`src/rtl/instruction_encode.sv`:
```
// RV32 field packer: builds an instruction word from its fields, classifies immediate
// faults, and queues {err,instr} pairs in a small FIFO with valid/ready on both sides.
package common;
  localparam logic [6:0] OPC_LOAD     = 7'h03;
  localparam logic [6:0] OPC_LOAD_FP  = 7'h07;
  localparam logic [6:0] OPC_MISC_MEM = 7'h0F;
  localparam logic [6:0] OPC_OP_IMM   = 7'h13;
  localparam logic [6:0] OPC_AUIPC    = 7'h17;
  localparam logic [6:0] OPC_STORE    = 7'h23;
  localparam logic [6:0] OPC_STORE_FP = 7'h27;
  localparam logic [6:0] OPC_OP       = 7'h33;
  localparam logic [6:0] OPC_LUI      = 7'h37;
  localparam logic [6:0] OPC_MADD     = 7'h43;
  localparam logic [6:0] OPC_MSUB     = 7'h47;
  localparam logic [6:0] OPC_NMSUB    = 7'h4B;
  localparam logic [6:0] OPC_NMADD    = 7'h4F;
  localparam logic [6:0] OPC_OP_FP    = 7'h53;
  localparam logic [6:0] OPC_BRANCH   = 7'h63;
  localparam logic [6:0] OPC_JALR     = 7'h67;
  localparam logic [6:0] OPC_JAL      = 7'h6F;
  localparam logic [6:0] OPC_SYSTEM   = 7'h73;

  localparam logic [31:0] INSTR_NOP = 32'h0000_0013;

  typedef enum logic [2:0] {FMT_R, FMT_I, FMT_S, FMT_B, FMT_U, FMT_J, FMT_X} fmt_e;
  typedef enum logic [1:0] {ERR_OK, ERR_OPCODE, ERR_ALIGN, ERR_RANGE} err_e;

  typedef struct packed {
    logic [1:0]  err;
    logic [31:0] instr;
  } enc_word_t;

  function automatic fmt_e fmt_of(input logic [6:0] opc);
    fmt_e f;
    case (opc)
      OPC_OP, OPC_OP_FP, OPC_MADD, OPC_MSUB, OPC_NMSUB, OPC_NMADD: f = FMT_R;
      OPC_OP_IMM, OPC_JALR, OPC_LOAD, OPC_LOAD_FP, OPC_SYSTEM:     f = FMT_I;
      OPC_STORE, OPC_STORE_FP:                                     f = FMT_S;
      OPC_BRANCH:                                                  f = FMT_B;
      OPC_LUI, OPC_AUIPC:                                          f = FMT_U;
      OPC_JAL:                                                     f = FMT_J;
      default:                                                     f = FMT_X;
    endcase
    return f;
  endfunction
endpackage

module instruction_encode
  import common::*;
#(
  parameter int unsigned DEPTH = 2,
  parameter int unsigned CNT_W = 16
) (
  input  logic             clk,
  input  logic             rst_n,
  input  logic             in_valid,
  output logic             in_ready,
  input  logic [6:0]       opcode,
  input  logic [4:0]       rd,
  input  logic [4:0]       rs1,
  input  logic [4:0]       rs2,
  input  logic [2:0]       func3,
  input  logic [6:0]       funct7,
  input  logic [31:0]      imm,
  output logic             out_valid,
  input  logic             out_ready,
  output logic [31:0]      out_instr,
  output logic [1:0]       out_err,
  output logic [CNT_W-1:0] enc_count,
  output logic [CNT_W-1:0] err_count
);

  localparam int unsigned AW = $clog2(DEPTH);
  localparam int unsigned NW = AW + 1;

  fmt_e        w_fmt;
  logic [31:0] w_raw;
  logic        w_align_bad;
  logic        w_range_bad;
  err_e        w_err;
  enc_word_t   w_word;

  enc_word_t        r_mem [DEPTH];
  logic [AW-1:0]    r_wr_ptr;
  logic [AW-1:0]    r_rd_ptr;
  logic [NW-1:0]    r_count;
  logic             r_in_ready;
  logic             r_out_valid;
  logic [31:0]      r_out_instr;
  logic [1:0]       r_out_err;
  logic [CNT_W-1:0] r_enc_count;
  logic [CNT_W-1:0] r_err_count;

  logic             w_push;
  logic             w_pop;
  logic [NW-1:0]    w_count_nxt;
  enc_word_t        w_head_nxt;

  // Field packing and immediate checks; range holds when the bits above the field are a sign extension.
  always_comb begin
    w_fmt       = fmt_of(opcode);
    w_raw       = '0;
    w_align_bad = 1'b0;
    w_range_bad = 1'b0;
    case (w_fmt)
      FMT_R: w_raw = {funct7, rs2, rs1, func3, rd, opcode};
      FMT_I: begin
        w_raw       = {imm[11:0], rs1, func3, rd, opcode};
        w_range_bad = !((&imm[31:11]) || (~|imm[31:11]));
      end
      FMT_S: begin
        w_raw       = {imm[11:5], rs2, rs1, func3, imm[4:0], opcode};
        w_range_bad = !((&imm[31:11]) || (~|imm[31:11]));
      end
      FMT_B: begin
        w_raw       = {imm[12], imm[10:5], rs2, rs1, func3, imm[4:1], imm[11], opcode};
        w_align_bad = imm[0];
        w_range_bad = !((&imm[31:12]) || (~|imm[31:12]));
      end
      FMT_U: begin
        w_raw       = {imm[31:12], rd, opcode};
        w_align_bad = |imm[11:0];
      end
      FMT_J: begin
        w_raw       = {imm[20], imm[10:1], imm[11], imm[19:12], rd, opcode};
        w_align_bad = imm[0];
        w_range_bad = !((&imm[31:20]) || (~|imm[31:20]));
      end
      default: w_raw = '0;
    endcase

    if (w_fmt == FMT_X)   w_err = ERR_OPCODE;
    else if (w_align_bad) w_err = ERR_ALIGN;
    else if (w_range_bad) w_err = ERR_RANGE;
    else                  w_err = ERR_OK;

    w_word.err   = 2'(w_err);
    w_word.instr = (w_err == ERR_OK) ? w_raw : INSTR_NOP;
  end

  assign w_push      = in_valid && r_in_ready;
  assign w_pop       = r_out_valid && out_ready;
  assign w_count_nxt = r_count + NW'(w_push) - NW'(w_pop);

  // Next head: a popped slot is replaced by the following entry, or by the incoming word when that is the only one left.
  always_comb begin
    w_head_nxt.err   = r_out_err;
    w_head_nxt.instr = r_out_instr;
    if (w_pop) begin
      if (r_count > NW'(1))  w_head_nxt = r_mem[r_rd_ptr + AW'(1)];
      else if (w_push)       w_head_nxt = w_word;
      else                   w_head_nxt = '0;
    end else if ((r_count == '0) && w_push) begin
      w_head_nxt = w_word;
    end
  end

  // Storage array carries no reset; only the pointers and count define which entries are live.
  always_ff @(posedge clk) begin
    if (w_push) r_mem[r_wr_ptr] <= w_word;
  end

  always_ff @(posedge clk or negedge rst_n) begin
    if (!rst_n) begin
      r_wr_ptr    <= '0;
      r_rd_ptr    <= '0;
      r_count     <= '0;
      r_in_ready  <= 1'b0;
      r_out_valid <= 1'b0;
      r_out_instr <= '0;
      r_out_err   <= '0;
    end else begin
      if (w_push) r_wr_ptr <= r_wr_ptr + AW'(1);
      if (w_pop)  r_rd_ptr <= r_rd_ptr + AW'(1);
      r_count     <= w_count_nxt;
      r_in_ready  <= (w_count_nxt != NW'(DEPTH));
      r_out_valid <= (w_count_nxt != '0);
      r_out_instr <= w_head_nxt.instr;
      r_out_err   <= w_head_nxt.err;
    end
  end

  // Counters advance on pop; the error count sticks at all-ones.
  always_ff @(posedge clk or negedge rst_n) begin
    if (!rst_n) begin
      r_enc_count <= '0;
      r_err_count <= '0;
    end else if (w_pop) begin
      r_enc_count <= r_enc_count + CNT_W'(1);
      if ((r_out_err != 2'b00) && (r_err_count != '1))
        r_err_count <= r_err_count + CNT_W'(1);
    end
  end

  assign in_ready  = r_in_ready;
  assign out_valid = r_out_valid;
  assign out_instr = r_out_instr;
  assign out_err   = r_out_err;
  assign enc_count = r_enc_count;
  assign err_count = r_err_count;

endmodule

```
`config.mk`:
```
export PLATFORM = ihp-sg13g2
export DESIGN_NAME = instruction_encode
export DESIGN_NICKNAME = d
export VERILOG_FILES = /design/src/rtl/instruction_encode.sv
export SDC_FILE = /design/constraint.sdc
export NUM_CORES = 1
export LEC_CHECK = 0
export ABC_AREA = 1
export BUFFER_PORTS_ARGS = -buffer_cell sg13g2_buf_2
export CORE_MARGIN = 20
export CORE_UTILIZATION = 57
export DETAILED_ROUTE_END_ITERATION = 10
export HOLD_SLACK_MARGIN = 0.15
export PLACE_DENSITY = 0.94
export SYNTH_ARGS = -nofsm -noshare
export SYNTH_HDL_FRONTEND = slang
export SYNTH_SLANG_ARGS = --single-unit
```
`constraint.sdc`:
```
create_clock -name clk -period 2.2 [get_ports clk]
set_clock_uncertainty 0.1 [all_clocks]
set_input_delay 0.22 -clock clk [delete_from_list [all_inputs] [get_ports clk]]
set_output_delay 0.22 -clock clk [all_outputs]
set_load 0.02 [all_outputs]
```
After elaboration in Yosys (flattened, before gate mapping)
Memory sizes are Yosys's and may differ from the RTL's.
Index checks and enable logic that the tools add are counted.
{"block": "op_classes", "eq_ne": 25, "add_sub_neg": 6, "muxes": 14, "n_mul": 0, "reduce_logical": 33, "bitwise": 0, "n_lt_le_gt_ge": 1, "div_mod_pow": 0, "shift": 0}
{"operator": "$pmux 32 s6", "n": 1}
{"operator": "$mux 34", "n": 4}
{"operator": "$eq 7x7->1 const B", "n": 9}
{"operator": "$add 16x1->16 const B", "n": 2}
{"operator": "$mux 32", "n": 1}
{"operator": "$eq 7x6->1 const B", "n": 4}
{"operator": "$reduce_or 12->1", "n": 2}
{"operator": "$reduce_and 21->1", "n": 1}
{"operator": "$reduce_or 21->1", "n": 1}
{"operator": "$reduce_and 20->1", "n": 1}
{"operator": "$reduce_or 20->1", "n": 1}
{"operator": "$pmux 3 s6", "n": 1}
{"operator": "$ne 16x16->1 const B", "n": 1}
{"operator": "$eq 7x5->1 const B", "n": 2}
{"operator": "$reduce_and 12->1", "n": 1}
{"operator": "$eq 3x3->1 const B", "n": 3}
{"operator": "$reduce_or 2->1", "n": 4}
{"operator": "$eq 7x2->1 const B", "n": 1}
{"operator": "$eq 7x3->1 const B", "n": 1}
{"operator": "$eq 3x2->1 const B", "n": 2}
{"operator": "$logic_not 1->1", "n": 6}
{"operator": "$mux 2", "n": 3}
{"operator": "$reduce_bool 2->1", "n": 3}
{"operator": "$reduce_or 6->1", "n": 1}
{"operator": "15 further kinds", "n": 23}
{"block": "totals", "ram_bits": 68, "memories": 1, "romBits": 0, "in_bits": 68, "word_cells": 89, "latch_bits": 0, "regBits": 72}
{"name": "r_mem", "depth": 2, "width": 34, "read_ports": 1, "rd_ports_with_merged_regs": 0, "wr": 1, "line_no": "83", "rtl": "enc_word_t r_mem [DEPTH];"}

Logic depth before layout (Yosys ltp)
Gate-level depths: netlist of run 1.
{"block": "logic_depth", "ltp_word": 14, "mapped_depth": 16}

Worst setup path before layout of run 1
Ideal clock, no wire load.
{"block": "synth_timing", "kind": "register to register", "from": "reg r_err_count[0] (netlist: err_count[0])", "to": "reg r_err_count[4] (netlist: err_count[4])", "setup_ns": 0.119, "stages_incl_launch_ff": 13, "n_path_buf": 2, "required_time_ns": 1.981, "arrival_time_ns": 1.564, "path_slack_ns": 0.417, "path_cell_list": "dfrbpq_1 nand2_2 nor3_2 nand4_1 nor3_2 nand3_1 nor3_2 nand3_1 buf_4 nand2_2 buf_16 nand2_2 nand2_2"}
{"block": "synth_via", "elab_chain_cells": 3, "word_cells_on_any_way": 4, "cone_classes": "1 x add/sub; 1 x eq/ne; 2 x reduce/logical"}
{"item": "start, declared", "line_no": "92", "rtl": "logic [CNT_W-1:0] r_err_count;"}
{"item": "start signal, assigned", "line_no": "191", "rtl": "r_err_count <= r_err_count + CNT_W'(1);"}
{"item": "branches (longest 3 deep; another with $add 16x1->16)"}
Parallel ways; which one is timed is not known.
A chain may end at the register's enable or synchronous reset.

Final worst setup path of run 1
{"block": "layout_timing", "from": "in opcode[0]", "to": "mem r_mem[1][16] (netlist name)"}
{"block": "layout_via", "elab_chain_cells": 11, "word_cells_on_any_way": 39, "cone_classes": "23 x eq/ne; 8 x mux; 8 x reduce/logical"}
{"item": "start, declared", "line_no": "58", "rtl": "input logic [6:0] opcode,"}
{"item": "$eq 7x6->1, or another cell as far along", "line_no": "35", "rtl": "case (opc)"}
{"item": "$reduce_or 6->1, or another cell as far along", "line_no": "35"}
{"item": "$pmux 3 s6 (*)", "line_no": "35"}
{"item": "$eq 3x2->1 / $eq 3x1->1 (equally long branches)", "line_no": "105", "rtl": "case (w_fmt)"}
{"item": "$reduce_or 2->1 (no source line)"}
{"item": "$pmux 1 s3", "line_no": "105"}
{"item": "$mux 2", "line_no": "134", "rtl": "else if (w_range_bad) w_err = ERR_RANGE;"}
{"item": "$mux 2", "line_no": "133", "rtl": "else if (w_align_bad) w_err = ERR_ALIGN;"}
{"item": "$mux 2", "line_no": "132", "rtl": "if (w_fmt == FMT_X) w_err = ERR_OPCODE;"}
{"item": "$logic_not 2->1", "line_no": "138", "rtl": "w_word.instr = (w_err == ERR_OK) ? w_raw : INSTR_NOP;"}
{"item": "$mux 32 (*)", "line_no": "138"}
{"item": "end, declared", "line_no": "83"}
Every way passes the cells marked *; elsewhere a longest branch is shown, timed or not.

==> results of run 1 <==
[cell usage after synthesis (all sizes together)]
| cell | count |
|---|---|
| nand3 | 39 |
| nor2 | 130 |
| a22oi | 13 |
| buf | 58 |
| mux2 | 2 |
| o21ai | 100 |
| nor2b | 43 |
| nand2 | 229 |
| dfrbpq | 135 |
| nor3 | 16 |
| xnor2 | 17 |
| xor2 | 4 |
| nand2b | 4 |
| nor4 | 6 |
| inv | 103 |
| a21oi | 49 |
| nand4 | 39 |
| nand3b | 1 |
| tiehi | 1 |
[registers in the layout, summed over array words and instances (netlist names)]
signal     count
enc_count     16
r_rd_ptr       1
out_instr     31
r_count        2
out_err        2
err_count     16
r_wr_ptr       1
out_valid      1
in_ready       1
r_mem         64
[area by class of cell]
cell class                 instances  share of cell area
inverter                         103              0.0313
timing repair buffer             277               0.154
sequential                       135               0.369
multi-input combinational        692               0.335
clock inverter                     7             0.00212
tie                               64              0.0259
clock buffer                      49              0.0838
[cell families (layout without fill, tap and decap cells)]
logic type	Yosys count	count (layout)	share of synthesized area
other	1	64	0.000530
AOI/OAI and AO/OA	162	162	0.109
buffers and inverters	161	436	0.0781
DFF	135	135	0.483
xor gates and xnor gates	21	21	0.0223
muxes	2	2	0.00265
and+or+nand+nor	507	507	0.304
[path summary, 6_finish.rpt]
| check | to | slack [ns] | cells after the start |
|---|---|---|---|
| max | r_mem[1][16] | 0.04 | 16 |
| min | out_instr[2] | 0.18 | 5 |
| max reg2reg | err_count[2] | 0.16 | 12 |
| min reg2reg | enc_count[3] | 0.20 | 2 |
| max in group asynchronous | out_instr[25] | 1.03 | 5 |
| min in group asynchronous | err_count[1] | 0.35 | 2 |
[tightest hold or removal path, stage by stage]
cell,delay (ns)
buf_2,0.08
inv_1,0.12
a21oi_1,0.08
nand4_1,0.06
a21oi_1,0.06
[what timing repair did]
action / CTS / global route
endpoints found under the hold margin: 67 / 0
setup buffers: 0 / 3
resized for setup: 0 / 4
endpoints found under the setup margin: 0 / 37
hold buffers: 54 / 0
[per-layer routing]
| metal | share of wire | track usage | wire length [microns] |
|---|---|---|---|
| Metal5 | 0.0060 | 0 | 219 |
| Metal4 | 0.14 | 0.0277 | 4980 |
| Metal3 | 0.37 | 0.163 | 13500 |
| Metal2 | 0.49 | 0.331 | 17900 |
[per-stage QoR]
stage                     setup WS, ns  utilization  TNS (ns)  total power [mW]  cell area [sq um]
after floorplan                  0.417            -         0              5.64              14100
after global placement           0.208        0.663         0              6.37              15500
after detailed placement        0.0749        0.663         0              6.45              15500
after CTS                        0.100        0.767         0              9.60              17900
after global routing           -0.0338        0.768   -0.0659              10.0              17900
final                           0.0399        0.768         0              9.70              17900
[report_power, final]
group          total (mW)  internal [mW]  switching, mW
logic                2.26          0.798           1.46
registers            4.35           4.08          0.271
clock network        3.08           2.16          0.918
==> results.yml, run 1 <==
status:
  outcome: "complete, but fails checks"
  violations: "fanout limit"
route:
  antenna_left: 0
  drtIter0Drc: 844
  drc: 0
  vias: 8386
  drt_first_pass_iters: 5
  routed_wl_mm: 36.6
  post_drt_wl_per_cell_microns: 27.6
  avgViaCountPerCell: 6.32
critical_path:
  crit_path_start: "opcode[0]"
  critPathBufInv: 4
  cp-start-kind: "input port"
  cp_slowest_cell: "dlygate4sd3_1"
  crit_path_max_fanout: 8
  crit_chain: "buf_2, nand2_1, nor2_1, nand2_1, inv_1, nand2_1, nand2_1, buf_2, nor2_1, nand2_2, nand2_1, nand2_1, dlygate4sd3_1, nor2b_1, nand2_1, o21ai_1"
  cpPeakStageDelay_ns: 0.38
  cp_common_cell: "nand2_1"
  crit_family: "simple AND/OR/NAND/NOR gates"
  cp-end-kind: "register"
  crit_arrival_ns: 2.28
  path_class: "in2reg"
  reg2reg_from: "err_count[0]"
  required_ns: 2.32
yosys:
  yosysSeqAreaShare: 0.483
  syn_area_per_cell_sq_um: 13.8
  yosys_warnings: 1
  syn_inst: 989
  synth.area.top_cells: "dfrbpq_1, nand2_1, nor2_1"
  synthDominantAreaCellType: "dfrbpq_1"
  ys_ff_latch: 135
  netlist_area_sq_um: 13700
  synth.distinct_cells: 27
  synth_top_area_frac: 0.483
floorplan:
  io_pins: 136
  die_h_microns: 195
  taps: 0
  dieArea_sq_um: 38000
  die_width_microns: 195
  coreArea_sq_um: 23400
  num_rows: 40
  initial_core_util: 0.586
worst_hold_path:
  min_from: "opcode[2]"
  hp-class: "in2reg"
clocking:
  root_buffer: "buf_8"
  cts_tree: "built"
  clk_latency_ns: 0.37
  cts_buffers: 49
  h-tree-depth: 5
  clk_pin_slew_worst_paths_ns: 0.02
  cts_buffer_depth: 3
  cts_sinks: 135
global_routing:
  grt_pass1_wl_mm: 54.9
  gr-usage-all-layers: 0.125
  grt_max_degree: 17
  grt_pass1_vias: 7796
  grt_overflow: 0
  antenna_found_initial: 0
place:
  dp_hpwl_mm: 23.9
  placed_cells: 1214
  io_buffers: 135
  gp_congestion: 0.571
sta:
  rsz0062_at_grt: "true"
  hold_viol_final: 0
  worst_pin_slew_ns: 0.313
  period_share: 0.982
  max_freq_ghz: 0.463
  slew_headroom: 0.875
  period_minus_slack_ns: 2.16
  hold_ws_ns: 0.176
  drv_fanout: 1
  finalSetupViolCount: 0
  slew_violations: 0
layout:
  ff_latch_area_sq_um: 6610
  antenna_cells: 0
  final_cell_count_no_fill: 1327
  nets: 1390
  final_common_cell: "nand2_1"
  multiInputGateArea_sq_um: 6010
  nFillCells: 918
  layout-drive-gt1-share: 0.167
  syn_to_final_growth_pct: 31.1
  mostFrequentLayoutCells: "nand2_1, buf_2, dfrbpq_1, nor2_1, inv_1"
run:
  drv_cap: 0
pwr:
  pwr_density_cell_nw_per_um2: 540
  peakVddDrop_uv: 9180
  power.leakage_nw: 487
(Power assumes the default switching activity.)
==> inputs of run 2 (changes only) <==
MAX_ROUTING_LAYER = Metal4   (was default)
==> results.yml, run 2 (synthesis gave the netlist of run 1 again) <==
clocking:
  cts_tree: "built"
  clk_pin_slew_worst_paths_ns: 0.03
  root_buffer: "buf_8"
  clk_latency_ns: 0.36
  cts_buffer_depth: 3
  cts_buffers: 49
  cts_sinks: 135
  h-tree-depth: 5
layout:
  nets: 1390
  fin_util: 0.768
  layout-drive-gt1-share: 0.169
  ff_latch_area_sq_um: 6610
  final_common_cell: "nand2_1"
  antenna_cells: 0
  mostFrequentLayoutCells: "nand2_1, buf_2, dfrbpq_1, nor2_1, inv_1"
  largest_reg_flops: 64
  multiInputGateArea_sq_um: 6010
  nFillCells: 917
  syn_to_final_growth_pct: 31.1
  regMostFlops: "r_mem"
critical_path:
  reg2reg_from: "err_count[0]"
  cpPeakStageDelay_ns: 0.38
  crit_family: "simple AND/OR/NAND/NOR gates"
  cp_slowest_cell: "dlygate4sd3_1"
  crit_arrival_ns: 2.29
  crit_path_start: "opcode[0]"
  required_ns: 2.33
  crit_path_max_fanout: 8
  cp-end-kind: "register"
  cp-start-kind: "input port"
  critPathBufInv: 4
  cp_common_cell: "nand2_1"
  path_class: "in2reg"
  crit_chain: "buf_2, nand2_1, nor2_1, nand2_1, inv_1, nand2_1, nand2_1, buf_2, nor2_1, nand2_2, nand2_1, nand2_1, dlygate4sd3_1, nor2b_1, nand2_1, o21ai_1"
global_routing:
  grt_pass1_vias: 7837
  antenna_found_initial: 0
  grt_pass1_wl_mm: 55.1
  grt_max_degree: 17
  grt_overflow: 0
  gr-usage-all-layers: 0.173
pwr:
  peakVddDrop_uv: 9150
  power.leakage_nw: 487
  p_total_mw: 9.71
  pwr_density_cell_nw_per_um2: 541
sta:
  slew_violations: 0
  period_share: 0.983
  period_minus_slack_ns: 2.16
  max_freq_ghz: 0.462
  drv_fanout: 1
  hold_viol_final: 0
  finalSetupViolCount: 0
  slew_headroom: 0.875
  worst_pin_slew_ns: 0.312
  fin_ws_ns: 0.0375
floorplan:
  die_width_microns: 195
  num_rows: 40
  die_h_microns: 195
  initial_core_util: 0.586
  io_pins: 136
  coreArea_sq_um: 23400
  dieArea_sq_um: 38000
  taps: 0
route:
  antenna_left: 0
  drt_first_pass_iters: 5
  drtIter0Drc: 775
  avgViaCountPerCell: 6.27
  routed_wl_mm: 36.6
  vias: 8315
  drc: 0
  post_drt_wl_per_cell_microns: 27.6
worst_hold_path:
  min_from: "opcode[2]"
  hp-class: "in2reg"
run:
  drv_cap: 0
place:
  gp_congestion: 0.713
  pre_cts_ws_ns: 0.0749
  dp_hpwl_mm: 23.9
  io_buffers: 135
status:
  violations: "fanout limit"
  outcome: "complete, but fails checks"
[run 2: cell types whose count changed in the layout (fill, tap and decap cells not counted)]
cell / before / now
buf_1: 81 / 80
nand2_1: 206 / 205
nand2_2: 23 / 24
buf_2: 142 / 143
[run 2: cell type report]
type / instances / area share
Tie cell: 64 / 0.0259
Clock inverter: 7 / 0.00212
Clock buffer: 49 / 0.0838
Sequential cell: 135 / 0.368
Multi-Input combinational cell: 692 / 0.335
Timing Repair Buffer: 277 / 0.154
Inverter: 103 / 0.0313
[run 2: power breakdown]
group / internal (mW) / switching [mW] / total, mW
sequential: 4.08 / 0.273 / 4.36
combinational: 0.798 / 1.46 / 2.26
clock: 2.16 / 0.929 / 3.09
[run 2: repair_timing]
action / in CTS / in global routing
hold buffers: 54 / 0
gates resized for setup: 0 / 6
setup buffers: 0 / 3
endpoints found under the hold margin: 67 / 0
endpoints found under the setup margin: 0 / 38
[run 2: layer usage]
metal | global-route usage | part of all wire | wire [microns] | up-vias
Metal2 | 0.327 | 0.49 | 18000 | 3724
Metal4 | 0.0303 | 0.13 | 4920 | 0
Metal1 | - | - | - | 3902
Metal3 | 0.165 | 0.37 | 13700 | 689
Metal5 | - | 0 | 0 | -
[run 2: worst paths after layout]
check	to	slack [ns]	cells past startpoint
worst max-delay path	r_mem[1][16]	0.04	16
worst min-delay path	out_instr[2]	0.19	5
worst max register to register	err_count[2]	0.18	12
worst min register to register	enc_count[3]	0.20	2
max in group asynchronous	out_instr[25]	1.03	5
min in group asynchronous	err_count[1]	0.35	2
[run 2: worst min-delay path, cell delays in order]
cell,delay [ns]
buf_2,0.08
inv_1,0.12
a21oi_1,0.08
nand4_1,0.06
a21oi_1,0.05
[run 2: stage by stage]
stage / hold WS [ns] / setup TNS [ns] / area, sq um / std cells
4_1_cts: 0.156 / 0 / 17900 / 1324
3_3_place_gp: 0.180 / 0 / 15500 / 1214
6_report: 0.188 / 0 / 18000 / 1327
2_1_floorplan: 0.169 / 0 / 14100 / 1052
3_5_place_dp: 0.191 / 0 / 15500 / 1214
5_1_grt: 0.186 / -0.00654 / 18000 / 1327
==> inputs of run 3 (changes only) <==
ABC_AREA = default   (was 1)
CORE_UTILIZATION = 56   (was 57)
SLEW_MARGIN = 30   (was default)
==> results.yml, run 3 <==
status:
  outcome: "complete, but fails checks"
  violations: "fanout limit"
pwr:
  p_total_mw: 8.27
  pwr_density_cell_nw_per_um2: 507
  power.leakage_nw: 459
  peakVddDrop_uv: 7330
yosys:
  synth_common_cells: "dfrbpq_1, o21ai_1, nand2_1, a22oi_1, mux2_1"
  ys_ff_latch: 135
  synth.area.top_cells: "dfrbpq_1, o21ai_1, nand2_1"
  yosysSeqAreaShare: 0.540
  syn_area_per_cell_sq_um: 18.3
  syn_inst: 670
  synth_top_area_frac: 0.540
  netlist_area_sq_um: 12200
  synthDominantAreaCellType: "dfrbpq_1"
  yosys_warnings: 1
  synth_most_common_cell: "dfrbpq_1"
  synthFlopType: "dfrbpq_1"
  synth.distinct_cells: 37
clocking:
  h-tree-depth: 5
  cts_buffers: 49
  clk_latency_ns: 0.37
  root_buffer: "buf_8"
  post-cts-setup-buffers: 0
  cts_buffer_depth: 3
  cts_sinks: 135
  clk_pin_slew_worst_paths_ns: 0.03
  cts_tree: "built"
sta:
  worst_pin_slew_ns: 0.422
  rsz0062_at_grt: "false"
  period_minus_slack_ns: 2.16
  fin_ws_ns: 0.0435
  hold_ws_ns: 0.172
  finalSetupViolCount: 0
  drv_fanout: 1
  slew_violations: 0
  slew_headroom: 0.832
  period_share: 0.980
  hold_viol_final: 0
  max_freq_ghz: 0.464
  fin_setup_tns_ns: 0
critical_path:
  crit_arrival_ns: 2.26
  cp-start-kind: "input port"
  cp-end-kind: "register"
  required_ns: 2.30
  path_class: "in2reg"
  crit_path_max_fanout: 8
layout:
  regMostFlops: "r_mem"
  mostFrequentLayoutCells: "buf_2, dfrbpq_1, o21ai_1, nand2_1, tiehi"
  fin_area_sq_um: 16300
  largest_reg_flops: 64
  nets: 1057
  ff_latch_area_sq_um: 6610
  multiInputGateArea_sq_um: 5010
  final_cell_count_no_fill: 994
  syn_to_final_growth_pct: 33.1
  fin_util: 0.770
  layout-drive-gt1-share: 0.207
  antenna_cells: 0
  nFillCells: 760
  final_common_cell: "buf_2"
global_routing:
  antenna_found_initial: 0
  grt_overflow: 0
  gr-usage-all-layers: 0.177
  grt_pass1_wl_mm: 51.3
  grt_pass1_vias: 6781
  grt_max_degree: 17
route:
  routed_wl_mm: 34.6
  avgViaCountPerCell: 7.00
  drc: 0
  drt_first_pass_iters: 5
  post_drt_wl_per_cell_microns: 34.8
  vias: 6959
  drtIter0Drc: 749
  antenna_left: 0
floorplan:
  taps: 0
  num_rows: 38
  dieArea_sq_um: 35300
  coreArea_sq_um: 21200
  io_pins: 136
  initial_core_util: 0.579
  die_width_microns: 188
  die_h_microns: 188
place:
  pre_cts_ws_ns: 0.365
  io_buffers: 135
  place_area_sq_um: 13800
  gp_congestion: 0.765
  placed_cells: 882
  dp_hpwl_mm: 22.1
worst_hold_path:
  hp-class: "in2reg"
run:
  drv_cap: 0
run 3: cell types whose count changed after synthesis, sizes merged, moves of 7 or more:
cell and change:
a21oi -33, a221oi +16, a22oi +34, and2 +21, buf -11, inv -89
mux2 +29, nand2 -143, nand3 -20, nand4 -25, nor2 -118, nor2b -38
or2 +7, xnor2 +10
run 3: logic make-up (layout without fill, tap and decap cells):
| group | count (synthesis) | after routing | share of synthesized area |
|---|---|---|---|
| AND/OR/NAND/NOR | 218 | 218 | 0.164 |
| XOR/XNOR | 35 | 35 | 0.0415 |
| multiplexers | 31 | 31 | 0.0459 |
| buffers and inverters | 61 | 322 | 0.0501 |
| AO/OA/AOI/OAI | 189 | 189 | 0.158 |
| flip-flops | 135 | 135 | 0.540 |
| other | 1 | 64 | 0.000593 |
run 3: final cells by class:
| cell class | count | area share |
|---|---|---|
| clock inverter | 7 | 0.00234 |
| sequential | 135 | 0.406 |
| clock buffer | 49 | 0.0923 |
| multi-input combinational | 473 | 0.307 |
| timing repair buffer | 252 | 0.159 |
| inverter | 14 | 0.00467 |
| tie | 64 | 0.0285 |
run 3: worst max-delay path, stage by stage:
cell,delay [ns]
dlygate4sd3_1,0.35
buf_2,0.08
nand2_1,0.13
buf_1,0.18
nor3_2,0.21
buf_2,0.16
or2_2,0.15
a22oi_1,0.10
dlygate4sd3_1,0.47
o21ai_1,0.20
run 3: metal layers:
metal | wire, microns | global-route usage | vias to the layer above
Metal5 | 0 | - | -
Metal4 | 4020 | 0.0215 | 0
Metal3 | 13900 | 0.176 | 608
Metal2 | 16700 | 0.333 | 3255
Metal1 | - | - | 3096
run 3: timing repair:
action                                 4_1_cts  5_1_grt
resized for setup                            0        2
endpoints found under the hold margin       91        0
setup endpoints to repair                    0        4
hold buffers                                56        0
run 3: final timing paths:
path,start,to,slack [ns],cells after the start
min,opcode[0],out_instr[5],0.17,4
min in group asynchronous,rst_n,enc_count[3],0.37,2
max,opcode[1],r_mem[0][14],0.04,10
max in group asynchronous,rst_n,out_instr[20],1.05,4
min reg2reg,enc_count[15],enc_count[15],0.17,1
max reg2reg,out_valid,out_instr[22],0.57,7
run 3: power breakdown:
part	switching (mW)	internal, mW
clock	0.961	2.16
sequential	0.177	3.70
combinational	0.744	0.523
total	1.88	6.38
